## config.mk

```make
export PLATFORM = ihp-sg13g2
export DESIGN_NAME = nibble_serial_adder
export DESIGN_NICKNAME = d
export VERILOG_FILES = /design/src/rtl/nibble_serial_adder.sv
export SDC_FILE = /design/constraint.sdc
export NUM_CORES = 1
export LEC_CHECK = 0
export BUFFER_PORTS_ARGS = -buffer_cell sg13g2_buf_2
export CAP_MARGIN = 20
export CORE_MARGIN = 22
export CORE_UTILIZATION = 50
export CTS_CLUSTER_SIZE = 4
export DETAILED_ROUTE_END_ITERATION = 10
export GPL_ROUTABILITY_DRIVEN = 0
export HOLD_SLACK_MARGIN = 0.08
export PLACE_DENSITY = 0.84
export SLEW_MARGIN = 20
export SYNTH_ARGS = -nofsm -noshare
export SYNTH_HDL_FRONTEND = slang
export SYNTH_HIERARCHICAL = 1
export SYNTH_SLANG_ARGS = --single-unit
```

## constraint.sdc

```tcl
create_clock -name clk -period 1.5 [get_ports clk]
set_input_delay 0.15 -clock clk [delete_from_list [all_inputs] [get_ports clk]]
set_output_delay 0.15 -clock clk [all_outputs]
set_load 0.05 [all_outputs]
```

## src/rtl/nibble_serial_adder.sv

```systemverilog
// ---------------------------------------------------------------------------
// nibble_serial_adder
//
// Multi-cycle WIDTH-bit adder that reuses a single 4-bit carry-lookahead
// slice.
// - Both operands and the carry-in are captured when a start is accepted.
// - One nibble is added per clock, least significant nibble first.
// - The carry between nibbles is held in a register.
// - Choose this block when area matters more than latency.
//
// Optional feature (compile-time macro NSA_OVERFLOW_EN):
//   When defined, adds an output 'ovf' that reports signed two's-complement
//   overflow of the completed add. It is valid together with 'done'.
//
// Parameters:
//   WIDTH  operand/sum width; must be a multiple of 4 and at least 4.
//
// Ports:
//   clk    in   1      clock, rising edge
//   rst_n  in   1      asynchronous active-low reset
//   start  in   1      request an add; honoured only in IDLE or DONE
//   a      in   WIDTH  operand A, captured on the accepted start edge
//   b      in   WIDTH  operand B, captured on the accepted start edge
//   c_in   in   1      carry into nibble 0, captured on the accepted start edge
//   busy   out  1      high while nibbles are being processed (RUN)
//   done   out  1      one-cycle pulse; s and c_out are final while high
//   s      out  WIDTH  sum register (partial nibbles visible during RUN)
//   c_out  out  1      carry out of the most significant nibble
//   ovf    out  1      signed overflow (only with NSA_OVERFLOW_EN)
// ---------------------------------------------------------------------------

// 4-bit carry-lookahead adder slice: all carries are computed in parallel
// from generate/propagate terms.
module cla_4bit (
  input  logic [3:0] a,
  input  logic [3:0] b,
  input  logic       c_in,
  output logic [3:0] s,
  output logic       c_out
);

  logic [3:0] g;
  logic [3:0] p;
  logic [4:0] c;

  assign g = a & b;
  assign p = a ^ b;

  // Lookahead carry equations, flattened so that no carry ripples.
  assign c[0] = c_in;
  assign c[1] = g[0] | (p[0] & c_in);
  assign c[2] = g[1] | (p[1] & g[0]) | (p[1] & p[0] & c_in);
  assign c[3] = g[2] | (p[2] & g[1]) | (p[2] & p[1] & g[0])
              | (p[2] & p[1] & p[0] & c_in);
  assign c[4] = g[3] | (p[3] & g[2]) | (p[3] & p[2] & g[1])
              | (p[3] & p[2] & p[1] & g[0])
              | (p[3] & p[2] & p[1] & p[0] & c_in);

  assign s     = p ^ c[3:0];
  assign c_out = c[4];

endmodule

module nibble_serial_adder #(
  parameter int WIDTH = 16
) (
  input  logic             clk,
  input  logic             rst_n,
  input  logic             start,
  input  logic [WIDTH-1:0] a,
  input  logic [WIDTH-1:0] b,
  input  logic             c_in,
  output logic             busy,
  output logic             done,
  output logic [WIDTH-1:0] s,
  output logic             c_out
`ifdef NSA_OVERFLOW_EN
  ,
  output logic             ovf
`endif
);

  localparam int N     = WIDTH / 4;
  // The index counter is at least one bit wide, even when N == 1.
  localparam int IDX_W = (N > 1) ? $clog2(N) : 1;
  localparam logic [IDX_W-1:0] LAST_IDX = IDX_W'(N - 1);

  generate
    if ((WIDTH % 4) != 0 || WIDTH < 4) begin : g_bad_width
      $error("nibble_serial_adder: WIDTH must be a multiple of 4 and >= 4");
    end
  endgenerate

  typedef enum logic [1:0] {
    IDLE = 2'd0,
    RUN  = 2'd1,
    DONE = 2'd2
  } state_t;

  state_t           state;
  state_t           state_next;
  logic [WIDTH-1:0] a_reg;
  logic [WIDTH-1:0] b_reg;
  logic             carry_reg;
  logic [IDX_W-1:0] idx;

  logic             accept;
  logic             last_nib;
  logic [WIDTH-1:0] a_shift;
  logic [WIDTH-1:0] b_shift;
  logic [3:0]       slice_s;
  logic             slice_c;
  logic [WIDTH-1:0] s_next;

  // A start is honoured only in IDLE or DONE; in DONE this gives the
  // back-to-back path with no IDLE cycle in between.
  assign accept   = start && ((state == IDLE) || (state == DONE));
  assign last_nib = (idx == LAST_IDX);

  // Bring the current nibble down to bit 0 so that the slice always
  // reads bits [3:0].
  assign a_shift = a_reg >> {idx, 2'b00};
  assign b_shift = b_reg >> {idx, 2'b00};

  cla_4bit u_cla (
    .a     (a_shift[3:0]),
    .b     (b_shift[3:0]),
    .c_in  (carry_reg),
    .s     (slice_s),
    .c_out (slice_c)
  );

  assign busy = (state == RUN);
  assign done = (state == DONE);

  // Merge the slice sum into the nibble of s selected by idx.
  always_comb begin
    s_next = s;
    for (int i = 0; i < N; i++) begin
      if (idx == i[IDX_W-1:0]) begin
        s_next[4*i +: 4] = slice_s;
      end else begin
        s_next[4*i +: 4] = s[4*i +: 4];
      end
    end
  end

  // State register.
  always_ff @(posedge clk or negedge rst_n) begin
    if (!rst_n) begin
      state <= IDLE;
    end else begin
      state <= state_next;
    end
  end

  // Next-state decode.
  always_comb begin
    state_next = state;
    case (state)
      IDLE: begin
        if (start) begin
          state_next = RUN;
        end else begin
          state_next = IDLE;
        end
      end
      RUN: begin
        if (last_nib) begin
          state_next = DONE;
        end else begin
          state_next = RUN;
        end
      end
      DONE: begin
        if (start) begin
          state_next = RUN;
        end else begin
          state_next = IDLE;
        end
      end
      default: begin
        state_next = IDLE;
      end
    endcase
  end

  // Datapath: capture operands on accept, then process one nibble per RUN
  // edge. The final carry (and overflow) is committed on the last nibble.
  always_ff @(posedge clk or negedge rst_n) begin
    if (!rst_n) begin
      a_reg     <= '0;
      b_reg     <= '0;
      carry_reg <= 1'b0;
      idx       <= '0;
      s         <= '0;
      c_out     <= 1'b0;
`ifdef NSA_OVERFLOW_EN
      ovf       <= 1'b0;
`endif
    end else if (accept) begin
      a_reg     <= a;
      b_reg     <= b;
      carry_reg <= c_in;
      idx       <= '0;
      s         <= '0;
      c_out     <= 1'b0;
`ifdef NSA_OVERFLOW_EN
      ovf       <= 1'b0;
`endif
    end else if (state == RUN) begin
      s         <= s_next;
      carry_reg <= slice_c;
      if (last_nib) begin
        c_out <= slice_c;
`ifdef NSA_OVERFLOW_EN
        // Like-signed operands whose sum sign differs overflow.
        ovf   <= (a_reg[WIDTH-1] == b_reg[WIDTH-1]) &&
                 (slice_s[3] != a_reg[WIDTH-1]);
`endif
      end else begin
        idx <= idx + 1'b1;
      end
    end else begin
      idx <= idx;
    end
  end

endmodule

```

==> impl_metrics.yaml <==
grt:
  grt_max_degree: 9
  antenna_found_initial: 0
  overflow: 0
  grt_pass1_vias: 1798
  grt_first_pass_wirelength_mm: 11.89
  grt.total_usage_pct: 5.566
floorplan:
  io_pins: 55
  die_area_um2: 19810
  start_util_pct: 51.32
  fp-row-count: 25
  nWellTaps: 0
  die_y_um: 140.7
  die_w_um: 140.7
  core_area_um2: 9117
sta:
  hold_violations: 0
  setup_viol: 0
  fin_skew_ns: 0.005319
  whs_ns: 0.1030
  slew_headroom_pct: 90.34
  drv_fanout: 0
  min_period_ns: 1.430
  worst_pin_slew_ns: 0.2423
  fmax_mhz: 699.5
  finalCritPeriodShare_pct: 95.31
  maxSlewViolCount: 0
hold_path:
  hold_end: "a_reg[0]"
  hold_path_class: "in2reg"
  holdPathStages: 2
  min_from: "a[0]"
routing:
  wl_mm: 7.954
  drtIter0Drc: 54
  wl_metal2_mm: 4.058
  ant_nets: 0
  num_vias: 1732
  wl_per_cell_um: 27.52
  dr_wl_metal3_mm: 3.690
  firstDrtPassIters: 4
  viasPerCell: 5.993
  drcViolationCount: 0
  dr_wl_metal4_um: 206
critical_path:
  crit_type: "reg2reg"
  cp-start-kind: "flop"
  cp-end-kind: "flop"
  crit_fanout: 7
  r2r_start: "idx[0]"
  reg2regPathDepth: 10
  path_cells: "buf_4, mux4_1, o21ai_1, a21oi_2, buf_1, nand2_1, nand2_1, xnor2_1, nand3_1, o21ai_1"
  slowest_delay_ns: 0.24
  cpMaxStageDelayCell: "mux4_1"
  cp.arrival_ns: 1.54
  r2r_slack_ns: 0.07
  rr_endpoint: "s[11]"
  required_ns: 1.61
clock_tree:
  ctsHtreeMaxLevel: 3
  clkTransAtPathRegs_ns: 0.05
  cts_root_buf: "buf_4"
  cts_tree: "done"
  cts_buffer_depth: 2
  numClockSinks: 54
  numCtsBuffers: 9
  clk_latency_ns: 0.23
placed_design:
  place_hpwl_mm: 6.346
  place_inst: 271
  numPortBuffers: 54
finish:
  stdcell_count: 289
  drive_above_1_share_pct: 26.30
  antennaDiodeCount: 0
  final_nets: 325
  fillers: 479
  final_util_pct: 58.63
  area_growth_pct: 14.23
logic_synthesis:
  synth_top_area_cell: "dfrbpq_1"
  synth_top_area_share_pct: 56.53
  synth_nets: 237
  ys_seq_elements: 54
  synth_area_um2: 4679
  synth_ff_type: "dfrbpq_1"
  netlist_top_cells_area: "dfrbpq_1, mux2_1, mux4_1"
  synth_cell_type_count: 20
  syn_inst: 201
  yosysWarnings: 4
  synth-seq-area-share_pct: 56.53
  synth_area_per_cell_um2: 23.28
job:
  maxCapViolations: 0
power:
  finalPower_mw: 6.176
  ir_drop_v: 0.01136
  power_leakage_nw: 269.4
  power_density_nw_per_um2: 1155
status:
  status: "completed"
-- routing by layer --
layer	track usage [%]	vias up	share of wire (%)
Metal5	0	-	0
Metal4	0.1662	0	2.6
Metal3	9.096	30	46
Metal2	13.56	765	51
Metal1	-	937	-
-- worst max path at each step --
stage	startpoint	endpoint	slack, ns
6_report	idx[0]	s[11]	0.07
5_1_grt	idx[0]	s[11]	-0.005
4_1_cts	idx[0]	s[11]	0.0006
3_5_place_dp	idx[0]	s[11]	0.01
3_3_place_gp	idx[0]	s[7]	0.07
2_1_floorplan	idx[0]	s[11]	0.07
-- layout by cell type, fill, tap and decap left out --
cell type       n
a21oi_1         3
nand3_1        17
buf_4          10
nor2b_1         1
nor2_1          3
buf_1          29
or2_1           1
mux4_1          8
and2_1          5
buf_2          57
o21ai_1        23
dfrbpq_2        2
dlygate4sd3_1   2
xnor2_1         8
a22oi_1         2
nand2_1        23
buf_8           1
nand2b_1        1
dfrbpq_1       52
nor2b_2         4
nor2_2          1
mux2_1         32
a21oi_2         1
inv_1           3
-- cell usage after synthesis, types with 3 or more instances --
cell / count
o21ai_1: 23
buf_8: 11
nand2_1: 23
nor2b_2: 4
nand3_1: 17
a21oi_1: 3
nor2_1: 3
and2_1: 5
dfrbpq_1: 54
xnor2_1: 8
mux2_1: 32
mux4_1: 8
-- report_power, final --
part / switching, mW / internal, mW
combinational: 1.41 / 1.18
sequential: 0.253 / 2.83
clock: 0.283 / 0.225
total: 1.94 / 4.23
-- critical path: cells and delay by family, from the launching register on --
family,cells,cell delay (ns)
xor+xnor,1,0.16
buf+inv,2,0.22
flops,1,0.22
compound gates,3,0.25
mux,1,0.24
simple gates,3,0.22
-- final cells by class --
class                           count  area [um^2]  area share [%]
Clock buffer                        9        130.6           2.444
Clock inverter                      2        10.89          0.2037
Inverter                            1        5.443          0.1018
Multi-Input combinational cell    133         1751           32.76
Sequential cell                    54         2649           49.56
Timing Repair Buffer               90        798.3           14.94
-- per-stage QoR --
step	setup TNS [ns]	worst slack [ns]	instance area, um^2
after floorplan	0	0.07316	4679
after global placement	0	0.07144	5124
after detailed placement	0	0.01099	5124
after CTS	0	0.0006332	5271
after global routing	-0.005127	-0.005127	5345
final	0	0.07039	5345
-- repair_timing --
action | CTS | global route
pin swaps | 0 | 5
hold buffers | 0 | 2
resized for setup | 1 | 2
endpoints found under the hold margin | 0 | 2
setup buffers | 0 | 5
setup endpoints to repair | 2 | 4
-- kinds of logic after synthesis --
logic type      after synthesis  share of synthesized area [%]
simple gates                 56                          10.20
flops                        54                          56.53
mux                          40                          18.92
xor+xnor                      8                          2.482
buf+inv                      14                          6.049
compound gates               29                          5.815
Note: power is estimated with default switching activity, not from simulation.
